`src/rtl/divided_clock_meter_if.sv`:
```
// divided_clock_meter_if: enable/signal inputs and measurement results of the divided clock meter
interface divided_clock_meter_if #(parameter int W = 16);
  logic en;
  logic sig_in;
  logic [W-1:0] period;
  logic [W-1:0] high_time;
  logic valid;
  logic ovf;
  logic locked;
  modport master(output en, sig_in, input period, high_time, valid, ovf, locked);
  modport slave(input en, sig_in, output period, high_time, valid, ovf, locked);
endinterface

```
`src/rtl/divided_clock_meter.sv`:
```
// divided_clock_meter: measures period and high time of a clk-synchronous strobe, rise to rise
module divided_clock_meter #(parameter int W = 16) (
  input logic clk,
  input logic rst,
  divided_clock_meter_if.slave m
);
  typedef enum logic {IDLE, MEAS} state_t;
  state_t state_q, state_d;
  logic sig_d_q;
  logic [W-1:0] per_cnt_q, per_cnt_d, hi_cnt_q, hi_cnt_d, period_q, period_d, high_q, high_d;
  logic valid_q, valid_d, ovf_q, ovf_d;
  logic rise, sat, meas, start, close, inc;
  assign rise = m.sig_in & ~sig_d_q;
  assign sat = &per_cnt_q;
  assign meas = state_q == MEAS;
  assign start = m.en & rise;
  assign close = meas & start;
  assign inc = meas & m.en & ~rise & ~sat;
  always_ff @(posedge clk) begin
    if (rst) begin
      state_q <= IDLE;
      sig_d_q <= 1'b1;
      per_cnt_q <= '0;
      hi_cnt_q <= '0;
      period_q <= '0;
      high_q <= '0;
      valid_q <= 1'b0;
      ovf_q <= 1'b0;
    end else begin
      state_q <= state_d;
      sig_d_q <= m.sig_in;
      per_cnt_q <= per_cnt_d;
      hi_cnt_q <= hi_cnt_d;
      period_q <= period_d;
      high_q <= high_d;
      valid_q <= valid_d;
      ovf_q <= ovf_d;
    end
  end
  // disable beats a coincident rise; saturation only ends a measurement when no rise closes it
  always_comb begin
    state_d = state_q;
    if (!meas) state_d = start ? MEAS : IDLE;
    else state_d = !m.en ? IDLE : rise ? MEAS : sat ? IDLE : MEAS;
  end
  always_comb begin
    per_cnt_d = start ? W'(1) : inc ? per_cnt_q + W'(1) : per_cnt_q;
    hi_cnt_d = start ? W'(1) : inc ? hi_cnt_q + W'(m.sig_in) : hi_cnt_q;
    period_d = close ? per_cnt_q : period_q;
    high_d = close ? hi_cnt_q : high_q;
    valid_d = close;
    ovf_d = meas & m.en & ~rise & sat;
  end
  assign m.period = period_q;
  assign m.high_time = high_q;
  assign m.valid = valid_q;
  assign m.ovf = ovf_q;
  assign m.locked = meas;
endmodule

```
`src/flat_wrapper.sv`:
```
// flat-port wrapper written by rule: the top's interface ports become plain ports
module divided_clock_meter_flat 
#(parameter int W = 16)
  (clk, rst, m_en, m_sig_in, m_period, m_high_time, m_valid, m_ovf, m_locked);
  divided_clock_meter_if #(.W(W)) m_i ();
  input logic clk;
  input logic rst;
  input wire logic [$bits(m_i.en)-1:0] m_en;
  input wire logic [$bits(m_i.sig_in)-1:0] m_sig_in;
  output wire logic [$bits(m_i.period)-1:0] m_period;
  output wire logic [$bits(m_i.high_time)-1:0] m_high_time;
  output wire logic [$bits(m_i.valid)-1:0] m_valid;
  output wire logic [$bits(m_i.ovf)-1:0] m_ovf;
  output wire logic [$bits(m_i.locked)-1:0] m_locked;
  assign m_i.en = m_en;
  assign m_i.sig_in = m_sig_in;
  assign m_period = m_i.period;
  assign m_high_time = m_i.high_time;
  assign m_valid = m_i.valid;
  assign m_ovf = m_i.ovf;
  assign m_locked = m_i.locked;
  divided_clock_meter #(.W(W)) u_core (.clk(clk), .rst(rst), .m(m_i));
endmodule
```
`config.mk`:
```
export PLATFORM = ihp-sg13g2
export DESIGN_NAME = divided_clock_meter_flat
export DESIGN_NICKNAME = d
export VERILOG_FILES = /design/src/rtl/divided_clock_meter_if.sv /design/src/rtl/divided_clock_meter.sv /design/src/flat_wrapper.sv
export SDC_FILE = /design/constraint.sdc
export NUM_CORES = 1
export LEC_CHECK = 0
export BUFFER_PORTS_ARGS = -buffer_cell sg13g2_buf_2
export CAP_MARGIN = 10
export CORE_MARGIN = 18
export CORE_UTILIZATION = 40
export DETAILED_ROUTE_END_ITERATION = 8
export HOLD_SLACK_MARGIN = 0.03
export REMOVE_ABC_BUFFERS = 1
export SLEW_MARGIN = 15
export SYNTH_ARGS = -nofsm -noshare
export SYNTH_HDL_FRONTEND = slang
export SYNTH_SLANG_ARGS = --single-unit
```
`constraint.sdc`:
```
create_clock -name clk -period 1.4 [get_ports clk]
set_clock_uncertainty 0.2 [all_clocks]
set_input_delay 0.07 -clock clk [delete_from_list [all_inputs] [get_ports clk]]
set_output_delay 0.07 -clock clk [all_outputs]
set_load 0.1 [all_outputs]
```
# Word level (Yosys, flattened, before mapping)
# Cells that the tools add are included.
# totals
out_inout_bits,35
ff_bits,68
wordCells,34
# op_classes
bitwise_logic,10
mux,9
n_addsub,2
reduce_logical,3
# ops
operator,count
$add A16 B1 Y16,1
$add A16 B1 Y16 const B,1
$reduce_and A16 Y1,1
$mux W1,9
$and A1 B1 Y1,7
$not A1 Y1,3
$reduce_bool A2 Y1,1
$reduce_or A2 Y1,1

# Longest topological paths before layout
# Gate-level depths: netlist (run 1).
# logic_depth
ltp_word,7
ltp_mapped,7
mapped_depth_nobuf,5

# Least setup slack after synthesis (run 1)
# Ideal clock, no wire load.
# synth_path
kind,register to register
start,reg u_core.state_q (netlist: u_core.m.locked)
end,reg u_core.hi_cnt_q[14]
path_slack_ps,-350
stages_incl_launch_ff,8
arrival_time_ps,1428
path_cell_list,dfrbpq_1 > and2_1 > buf_2 > nand3_1 > or3_1 > buf_8 > nor4_1 > mux2_1
# synth_between
elab_chain_cells,3
# synth_lines
element,line,text
"start, declared",divided_clock_meter.sv:8,"state_t state_q, state_d;"
"start signal, assigned",divided_clock_meter.sv:30,state_q <= state_d;
$and A1 B1 Y1 (3 in series),divided_clock_meter.sv:18,assign inc = meas & m.en & ~rise & ~sat;
"end signal, assigned",divided_clock_meter.sv:33,hi_cnt_q <= hi_cnt_d;
"end, declared",divided_clock_meter.sv:10,"logic [W-1:0] per_cnt_q, per_cnt_d, hi_cnt_q, hi_cnt_d, period_q, period_d, high_q, high_d;"
# No other way between the ends.
# A chain may end at the register's enable or synchronous reset.

# Worst setup path after layout (run 1)
# layout_path
start,reg u_core.sig_d_q
end,reg u_core.hi_cnt_q[14]
# layout_between
elab_chain_cells,5
elab_cells_between_ends,7
classes_between,bitwise (6); reduce/logical (1)
# layout_lines
element,line,text
"start, declared",divided_clock_meter.sv:9,logic sig_d_q;
"start signal, assigned",divided_clock_meter.sv:31,sig_d_q <= m.sig_in;
$not A1 Y1 (*),divided_clock_meter.sv:13,assign rise = m.sig_in & ~sig_d_q;
$and A1 B1 Y1 (*),divided_clock_meter.sv:13,
$not A1 Y1,divided_clock_meter.sv:18,
$and A1 B1 Y1 (2 in series),divided_clock_meter.sv:18,
# Every way passes the cells marked *; elsewhere a longest branch is shown, timed or not.

==> results of run 1 <==
==> how the worst min path moves through the flow <==
stage                             start                     to  slack [ns]  depth (start not counted)
detailed placement                  rst    u_core.per_cnt_q[0]        0.04                          2
global placement                    rst    u_core.per_cnt_q[0]        0.03                          2
global route                        rst    u_core.per_cnt_q[0]        0.11                          3
finish              u_core.m.period[10]    u_core.m.period[10]        0.09                          2
CTS                                 rst    u_core.per_cnt_q[0]       -0.31                          2
floorplan                           rst  u_core.m.high_time[0]       -0.08                          1
==> repair_timing <==
action / 4_1_cts / 5_1_grt
endpoints found under the hold margin: 33 / 12
endpoints found under the setup margin: 12 / 49
hold buffers: 6 / 1
pin swaps: 1 / 10
resized for setup: 3 / 22
setup buffers: 0 / 8
==> critical path, stage by stage, from the launching register on <==
cell and delay (ns):
sg13g2_dfrbpq_1 0.18, sg13g2_and4_1 0.18, sg13g2_nand3_1 0.11, sg13g2_or3_2 0.25, sg13g2_buf_1 0.10, sg13g2_nor4_2 0.10, sg13g2_mux2_1 0.19
==> metal layers <==
| metal | vias up | wire length (um) | global-route usage, % | part of all wire, % |
|---|---|---|---|---|
| Metal3 | 45 | 4300 | 9.00 | 41 |
| Metal2 | 1208 | 5940 | 15.5 | 56 |
| Metal1 | 1552 | - | - | - |
| Metal5 | - | 0 | 0 | 0 |
| Metal4 | 0 | 295 | 0 | 2.8 |
==> per-stage QoR <==
step	cell area, sq um	hold slack (ns)
after floorplan	6220	-0.0773
after global placement	7090	0.0320
after detailed placement	7090	0.0441
after CTS	7650	-0.305
after global routing	7820	0.110
final	7820	0.0944
==> layout by cell type, fill, tap and decap left out, drive strengths merged <==
master	instances
nand2b	6
buf	130
or3	4
nand3	11
dfrbpq	68
a21oi	50
and4	1
nand4	7
nand3b	1
mux2	8
dlygate4sd3	7
nor2b	3
nor4	5
o21ai	5
a21o	2
inv	24
xnor2	9
tiehi	68
or2	3
and2	11
nor2	32
nand2	77
a221oi	1
nor3	12
and3	4
==> final cells by class <==
cell class                 instances  share of cell area (%)
inverter                          12                   0.835
clock inverter                    12                   0.835
sequential                        68                    42.6
clock buffer                      17                    5.01
multi-input combinational        252                    30.9
timing repair buffer             120                    13.5
tie                               68                    6.31
==> power by group <==
part	total, mW	internal [mW]	switching [mW]
combinational	0.0999	0.0348	0.0651
clock	1.44	0.886	0.556
sequential	2.63	2.63	0.00124
==> state kept, by name, summed over array words and instances, names as in the netlist <==
signal	count
u_core.hi_cnt_q	16
u_core.m.locked	1
u_core.m.high_time	16
u_core.sig_d_q	1
u_core.m.ovf	1
u_core.m.valid	1
u_core.m.period	16
u_core.per_cnt_q	16
==> cells by family after synthesis <==
family	after synthesis	synth area share, %
buf+inv	32	4.26
other cells	1	0.123
flops	68	56.3
compound gates	58	9.10
mux	8	2.45
simple gates	177	25.6
xor+xnor	9	2.21
==> impl_metrics.toml, run 1 <==
[floorplan]
tapCellCount = 0
dieArea_sq_um = 24900
core_area_sq_um = 14200
dieHeight_um = 158
initial_utilization_pct = 41.8
pin_count = 39
dieWidth_um = 158
num_rows = 31

[logic_synthesis]
flops_latches_synth = 68
ys.flop_type = "sg13g2_dfrbpq_1"
netlist-cell-type-count = 32
yosysWarningCount = 1
synth.avg_cell_area_sq_um = 16.8
post_synth_most_frequent_cells = "sg13g2_nand2_1, sg13g2_dfrbpq_1, sg13g2_a21oi_1"
netlist.top_cell.by_area = "sg13g2_dfrbpq_1"
synth_top_cell_area_share_pct = 56.2
post_synth_instance_area_sq_um = 5920
yosys.cell_count.top_type = "sg13g2_nand2_1"
synth_seq_area_share_pct = 56.3
synth_top_cells_by_area = "sg13g2_dfrbpq_1, sg13g2_nand2_1, sg13g2_a21oi_1, sg13g2_nor2_1, sg13g2_mux2_1"
syn_inst = 353

[clock_network]
cts_root_buffer = "sg13g2_buf_4"
cts-root-to-sink-buffers = 2
worstSkewPairLatency_ns = 0.34
cts_tree = "built"
cts_made_buffers = 17
clkSinkCount = 68
cts_max_level = 4
path_clk_slew_ns = 0.03

[setup_path]
critPathCaptureType = "flip-flop"
criticalPathCategory = "flip-flop to flip-flop"
critPathRequiredTime_ns = 1.41
critPathLaunch = "u_core.sig_d_q"
register_to_register_path_depth = 6
worst-endpoint-arrival_ns = 1.43
rr_endpoint = "u_core.hi_cnt_q[14]"
setup.reg_to_reg.worst_slack_ns = -0.02
crit-reg2reg-launch = "u_core.sig_d_q"
critical_path_peak_fanout = 5
cp-endpoint = "u_core.hi_cnt_q[14]"
critPathLaunchType = "flip-flop"

[sta]
period_minus_slack_ns = 1.42
finalHoldViolCount = 0
maxClockFrequency_mhz = 706
worst_pin_slew_ns = 0.223
finalCritPeriodShare_pct = 101
final_critical_path_setup_slack_ns = -0.0159
max_fanout_violation_count = 1
grt_setup_unrepaired = "true"
timing_max_transition_violations_final = 0
maxSlewHeadroom_pct = 91.1
report.final.setup_viol = 1
setup_total_negative_slack_ns = -0.0159

[cells_and_area]
nFillCells = 806
instances_no_fill = 549
syn2layout_area_growth_pct = 32.1
fraction_of_layout_instances_using_a_drive_strength_above_1_pct = 18.0
multiInputGateArea_sq_um = 2420
utilization_pct = 55.2
num_antenna_cells = 0
sequential_cell_area_sq_um = 3330
num-nets-final = 543

[routing]
antenna_violating_nets_post_route = 0
routedWlPerCell_um = 19.2
drt_first_pass_iters = 4
detail_route.wirelength_mm = 10.5
vias_per_cell = 5.11
drc_marker_count_from_the_first_detailed_route_iteration = 149
drc_errors = 0
number_of_vias_after_detailed_routing = 2805

[placement]
dpl.hpwl_mm = 7.93
buffers_on_ports = 38
dp_cells = 505
place_congestion = 0.464
pre_cts_slack_ns = -0.0212

[pwr]
total_power_mw = 4.17
leakagePower_nw = 431
max-vdd-ir-drop_uv = 10400
p_per_area_nw_per_um2 = 533

[global_route]
globalRoute.totalOverflow = 0
global_route.usage.total_pct = 5.95
vias_in_the_first_global_route = 2833
grt_antenna_before_repair = 0
wire_length_of_the_first_global_routing_pass_mm = 16.8
grt_max_degree = 17

[status]
run_status = "finished with violations"
violations = "max-fanout violations, negative setup slack"

[flow_run]
max_cap_violations = 0

[worst_hold_path]
min-delay-path-class = "flip-flop to flip-flop"
No activity file was read; power rests on OpenSTA's default activity.
==> inputs of run 2 (changes only) <==
--- a/config.mk
+++ b/config.mk
@@ -8,9 +8,10 @@
 export BUFFER_PORTS_ARGS = -buffer_cell sg13g2_buf_2
 export CAP_MARGIN = 10
 export CORE_MARGIN = 18
-export CORE_UTILIZATION = 40
+export CORE_UTILIZATION = 52
 export DETAILED_ROUTE_END_ITERATION = 8
 export HOLD_SLACK_MARGIN = 0.03
+export PLACE_DENSITY = 0.77
 export REMOVE_ABC_BUFFERS = 1
 export SLEW_MARGIN = 15
 export SYNTH_ARGS = -nofsm -noshare
==> constraint.sdc (replaced) <==
create_clock -name clk -period 1.2 [get_ports clk]
set_clock_uncertainty 0.2 [all_clocks]
set_input_delay 0.06 -clock clk [delete_from_list [all_inputs] [get_ports clk]]
set_output_delay 0.06 -clock clk [all_outputs]
set_load 0.1 [all_outputs]
==> impl_metrics.toml, run 2 (synthesis results as in run 1) <==
[status]
run_status = "finished with violations"
violations = "negative hold slack, max-fanout violations, negative setup slack"

[pwr]
total_power_mw = 4.88
p_sw_uw = 741
p_per_area_nw_per_um2 = 584
switching_share_pct = 15.2
max-vdd-ir-drop_uv = 8260
seqPwrFrac_pct = 62.9
share_comb_of_total_power_pct = 2.5
p_clk_share_pct = 34.6
leakagePower_nw = 212
internal_dissipation_mw = 4.14

[placement]
place_congestion = 0.461
dp_cells = 525
buffers_on_ports = 38
dpl.hpwl_mm = 8.13

[routing]
drc_marker_count_from_the_first_detailed_route_iteration = 206
routedWlPerCell_um = 20.1
drc_errors = 0
number_of_vias_after_detailed_routing = 3054
vias_per_cell = 5.33
detail_route.wirelength_mm = 11.5
drt_first_pass_iters = 4
antenna_violating_nets_post_route = 0

[floorplan]
dieArea_sq_um = 20400
num_rows = 27
dieWidth_um = 143
pin_count = 39
dieHeight_um = 143
initial_utilization_pct = 54.7
tapCellCount = 0
core_area_sq_um = 10800

[sta]
maxClockFrequency_mhz = 693
finalHoldViolCount = 1
finalCritPeriodShare_pct = 120
maxSlewHeadroom_pct = 90.6
period_minus_slack_ns = 1.44
worst_pin_slew_ns = 0.237
grt_setup_unrepaired = "true"
max_fanout_violation_count = 1
final_critical_path_setup_slack_ns = -0.242
report.final.setup_viol = 34
timing_max_transition_violations_final = 0
fin_worst_hold_slack_ns = -0.0105

[cells_and_area]
leading_cell_types_in_the_layout_fill_and_taps_excluded = "sg13g2_nand2_1, sg13g2_buf_1, sg13g2_tiehi"
final_common_cell = "sg13g2_nand2_1"
instances_no_fill = 573
num_antenna_cells = 0
fraction_of_layout_instances_using_a_drive_strength_above_1_pct = 25.3
syn2layout_area_growth_pct = 41.1
num-nets-final = 567

[clock_network]
cts_made_buffers = 17
cts_tree = "built"
cts_max_level = 4
clkSinkCount = 68
cts-root-to-sink-buffers = 2
worstSkewPairLatency_ns = 0.33
cts_root_buffer = "sg13g2_buf_4"
path_clk_slew_ns = 0.03

[global_route]
wire_length_of_the_first_global_routing_pass_mm = 18.1
globalRoute.totalOverflow = 0
grt_max_degree = 17
grt_antenna_before_repair = 0
global_route.usage.total_pct = 7.97
vias_in_the_first_global_route = 3000

[worst_hold_path]
min-delay-path-class = "input pin to flip-flop"

[setup_path]
critPathLaunchType = "flip-flop"
worst-endpoint-arrival_ns = 1.46
criticalPathCategory = "flip-flop to flip-flop"
critical_path_peak_fanout = 7
critPathRequiredTime_ns = 1.22
critPathCaptureType = "flip-flop"

[flow_run]
max_cap_violations = 0
==> run 2: metrics by stage <==
| stage | setup WS, ns | area, sq um | TNS, ns | util [%] |
|---|---|---|---|---|
| after floorplan | -0.580 | 6220 | -29.06 | - |
| after global placement | -0.130 | 7410 | -2.98 | 68.4 |
| after detailed placement | -0.209 | 7410 | -4.98 | 68.4 |
| after CTS | -0.196 | 8170 | -4.52 | 75.4 |
| after global routing | -0.296 | 8360 | -7.88 | 77.2 |
| final | -0.242 | 8360 | -5.35 | 77.2 |
==> run 2: worst paths after layout <==
kind / startpoint / end / slack (ns) / cells past startpoint
setup / recovery: u_core.per_cnt_q[13] / u_core.hi_cnt_q[11] / -0.24 / 8
hold / removal: m_sig_in / u_core.m.locked / -0.01 / 6
setup reg to reg: u_core.per_cnt_q[13] / u_core.hi_cnt_q[11] / -0.24 / 8
hold reg to reg: u_core.m.period[7] / u_core.m.period[7] / 0.09 / 2
==> run 2: per-layer routing <==
| layer | up-vias | share of wire, % | GRT usage (%) | routed length [um] |
|---|---|---|---|---|
| Metal1 | 1602 | - | - | - |
| Metal2 | 1328 | 56 | 22.3 | 6430 |
| Metal3 | 120 | 38 | 10.9 | 4340 |
| Metal4 | 4 | 5.8 | 0.0689 | 667 |
| Metal5 | - | 0.76 | 0 | 88 |
==> run 2: cell type report <==
cell class                 instances  area [sq um]
sequential                        68          3340
multi-input combinational        252          2560
fill                             442          2470
timing repair buffer             144          1440
tie                               68           494
clock buffer                      17           392
inverter                          12          67.1
clock inverter                    12          65.3
==> run 2: power by group through the flow <==
stage                     Sequential (mW)  Clock, mW  Combinational (mW)
after floorplan                      3.11          0              0.0459
after global placement               3.10          0               0.100
after detailed placement             3.10          0               0.102
after CTS                            3.07       1.72               0.110
after global routing                 3.07       1.82               0.137
final                                3.07       1.69               0.122
==> run 2: timing repair <==
action,4_1_cts,5_1_grt
hold endpoints to repair,28,5
endpoints found under the setup margin,35,63
hold buffers,2,1
gates resized for setup,32,31
pin swaps,32,16
setup buffers,13,7
==> run 2: worst max-delay path: stages, from the launching register on <==
cell	delay (ns)
sg13g2_dfrbpq_1	0.18
sg13g2_nand3_1	0.11
sg13g2_buf_2	0.12
sg13g2_nor4_2	0.13
sg13g2_buf_2	0.14
sg13g2_and2_2	0.16
sg13g2_buf_8	0.11
sg13g2_nor4_2	0.04
sg13g2_mux2_1	0.13
==> inputs of run 3 (changes only) <==
--- a/config.mk
+++ b/config.mk
@@ -7,6 +7,7 @@
 export LEC_CHECK = 0
 export BUFFER_PORTS_ARGS = -buffer_cell sg13g2_buf_2
 export CAP_MARGIN = 10
+export CORE_ASPECT_RATIO = 1.4
 export CORE_MARGIN = 18
 export CORE_UTILIZATION = 52
 export DETAILED_ROUTE_END_ITERATION = 8
==> impl_metrics.toml, run 3 (synthesis results as in run 1) <==
[status]
run_status = "finished with violations"
violations = "max-fanout violations, negative setup slack"

[placement]
place_congestion = 0.453
dpl.hpwl_mm = 8.33
post_dp_cell_area_sq_um = 7380
dp_cells = 525
buffers_on_ports = 38

[setup_path]
criticalPathCategory = "flip-flop to flip-flop"
critPathLaunchType = "flip-flop"
critPathCaptureType = "flip-flop"
setup.reg_to_reg.worst_slack_ns = -0.24
critical_path_peak_fanout = 6
worst-endpoint-arrival_ns = 1.46
critPathRequiredTime_ns = 1.22

[sta]
maxClockFrequency_mhz = 693
maxSlewHeadroom_pct = 89.7
grt_setup_unrepaired = "true"
timing_max_transition_violations_final = 0
max_fanout_violation_count = 1
worst_pin_slew_ns = 0.258
report.final.setup_viol = 59
finalCritPeriodShare_pct = 120
final_critical_path_setup_slack_ns = -0.243
setup_total_negative_slack_ns = -6.81
period_minus_slack_ns = 1.44
finalHoldViolCount = 0

[flow_run]
max_cap_violations = 0

[floorplan]
dieWidth_um = 126
dieArea_sq_um = 20500
num_rows = 33
pin_count = 39
core_area_sq_um = 11200
initial_utilization_pct = 52.9
dieHeight_um = 162
tapCellCount = 0

[pwr]
p_clk_share_pct = 34.5
internal_dissipation_mw = 4.15
p_per_area_nw_per_um2 = 535
leakagePower_nw = 217
p_sw_uw = 760
total_power_mw = 4.91
max-vdd-ir-drop_uv = 4700
switching_share_pct = 15.5
share_comb_of_total_power_pct = 2.9
seqPwrFrac_pct = 62.6

[cells_and_area]
fraction_of_layout_instances_using_a_drive_strength_above_1_pct = 38.4
instances_no_fill = 580
num_antenna_cells = 0
leading_cell_types_in_the_layout_fill_and_taps_excluded = "sg13g2_buf_1, sg13g2_tiehi, sg13g2_dfrbpq_1"
final_common_cell = "sg13g2_buf_1"
summed_area_of_non_filler_cells_in_the_final_layout_sq_um = 9180
syn2layout_area_growth_pct = 55.0
num-nets-final = 574

[routing]
antenna_violating_nets_post_route = 0
drc_errors = 0
number_of_vias_after_detailed_routing = 3289
vias_per_cell = 5.67
routedWlPerCell_um = 24.9
drc_marker_count_from_the_first_detailed_route_iteration = 290
drt_first_pass_iters = 4
detail_route.wirelength_mm = 14.4

[clock_network]
clkSinkCount = 68
cts_tree = "built"
path_clk_slew_ns = 0.03
cts_root_buffer = "sg13g2_buf_4"
cts_made_buffers = 17
worstSkewPairLatency_ns = 0.34
cts-root-to-sink-buffers = 2
cts_max_level = 4
ctsHoldBuffers = 3

[global_route]
globalRoute.totalOverflow = 0
grt_antenna_before_repair = 0
wire_length_of_the_first_global_routing_pass_mm = 20.5
vias_in_the_first_global_route = 3076
grt_max_degree = 17
global_route.usage.total_pct = 9.13

[worst_hold_path]
min-delay-path-class = "input pin to flip-flop"
[run 3: cell count changes in the layout (fill, tap and decap cells not counted), sizes merged]
cell / change
dlygate4sd2: +1
dlygate4sd3: -1
buf: +7
[run 3: cell type report]
class | count | area (sq um)
Clock buffer | 17 | 392
Clock inverter | 12 | 65.3
Fill cell | 368 | 2020
Inverter | 12 | 65.3
Multi-Input combinational cell | 252 | 2880
Sequential cell | 68 | 3330
Tie cell | 68 | 494
Timing Repair Buffer | 151 | 1940
[run 3: final timing paths]
path                 startpoint             endpoint  depth (start not counted)
max reg2reg      u_core.sig_d_q  u_core.hi_cnt_q[10]                          6
min                        m_en  u_core.per_cnt_q[4]                          7
max              u_core.sig_d_q  u_core.hi_cnt_q[10]                          6
min reg2reg  u_core.m.period[6]   u_core.m.period[6]                          2
[run 3: through the flow]
stage	hold WS (ns)	util, %	worst slack [ns]
after floorplan	-0.0873	-	-0.580
after global placement	0.0185	65.9	-0.199
after detailed placement	0.0268	65.9	-0.276
after CTS	-0.00947	78.2	-0.205
after global routing	0.0274	82.0	-0.332
final	0.0323	82.0	-0.243
[run 3: critical path, cell delays in order (launching register included)]
cell and delay [ns]:
sg13g2_dfrbpq_1 0.19, sg13g2_and4_1 0.19, sg13g2_nand3_1 0.12, sg13g2_or3_2 0.26, sg13g2_buf_1 0.11, sg13g2_nor3_2 0.09
sg13g2_mux2_1 0.18
[run 3: repair_timing]
action,in CTS,in global routing
hold endpoints to repair,33,2
gates resized for setup,108,59
pin swaps,53,41
setup endpoints to repair,67,68
setup buffers,17,12
[run 3: routing by layer]
layer | track usage [%] | vias up | wire, um
Metal3 | 10.6 | 153 | 4680
Metal2 | 28.2 | 1520 | 8540
Metal5 | 0 | - | 48
Metal4 | 0.0699 | 6 | 1140
Metal1 | - | 1610 | -
[run 3: power groups by stage]
stage / clock [mW] / sequential [mW] / combinational, mW
floorplan: 0 / 3.11 / 0.0459
global placement: 0 / 3.10 / 0.101
detailed placement: 0 / 3.10 / 0.102
CTS: 1.70 / 3.07 / 0.120
global route: 1.83 / 3.07 / 0.157
finish: 1.69 / 3.07 / 0.144
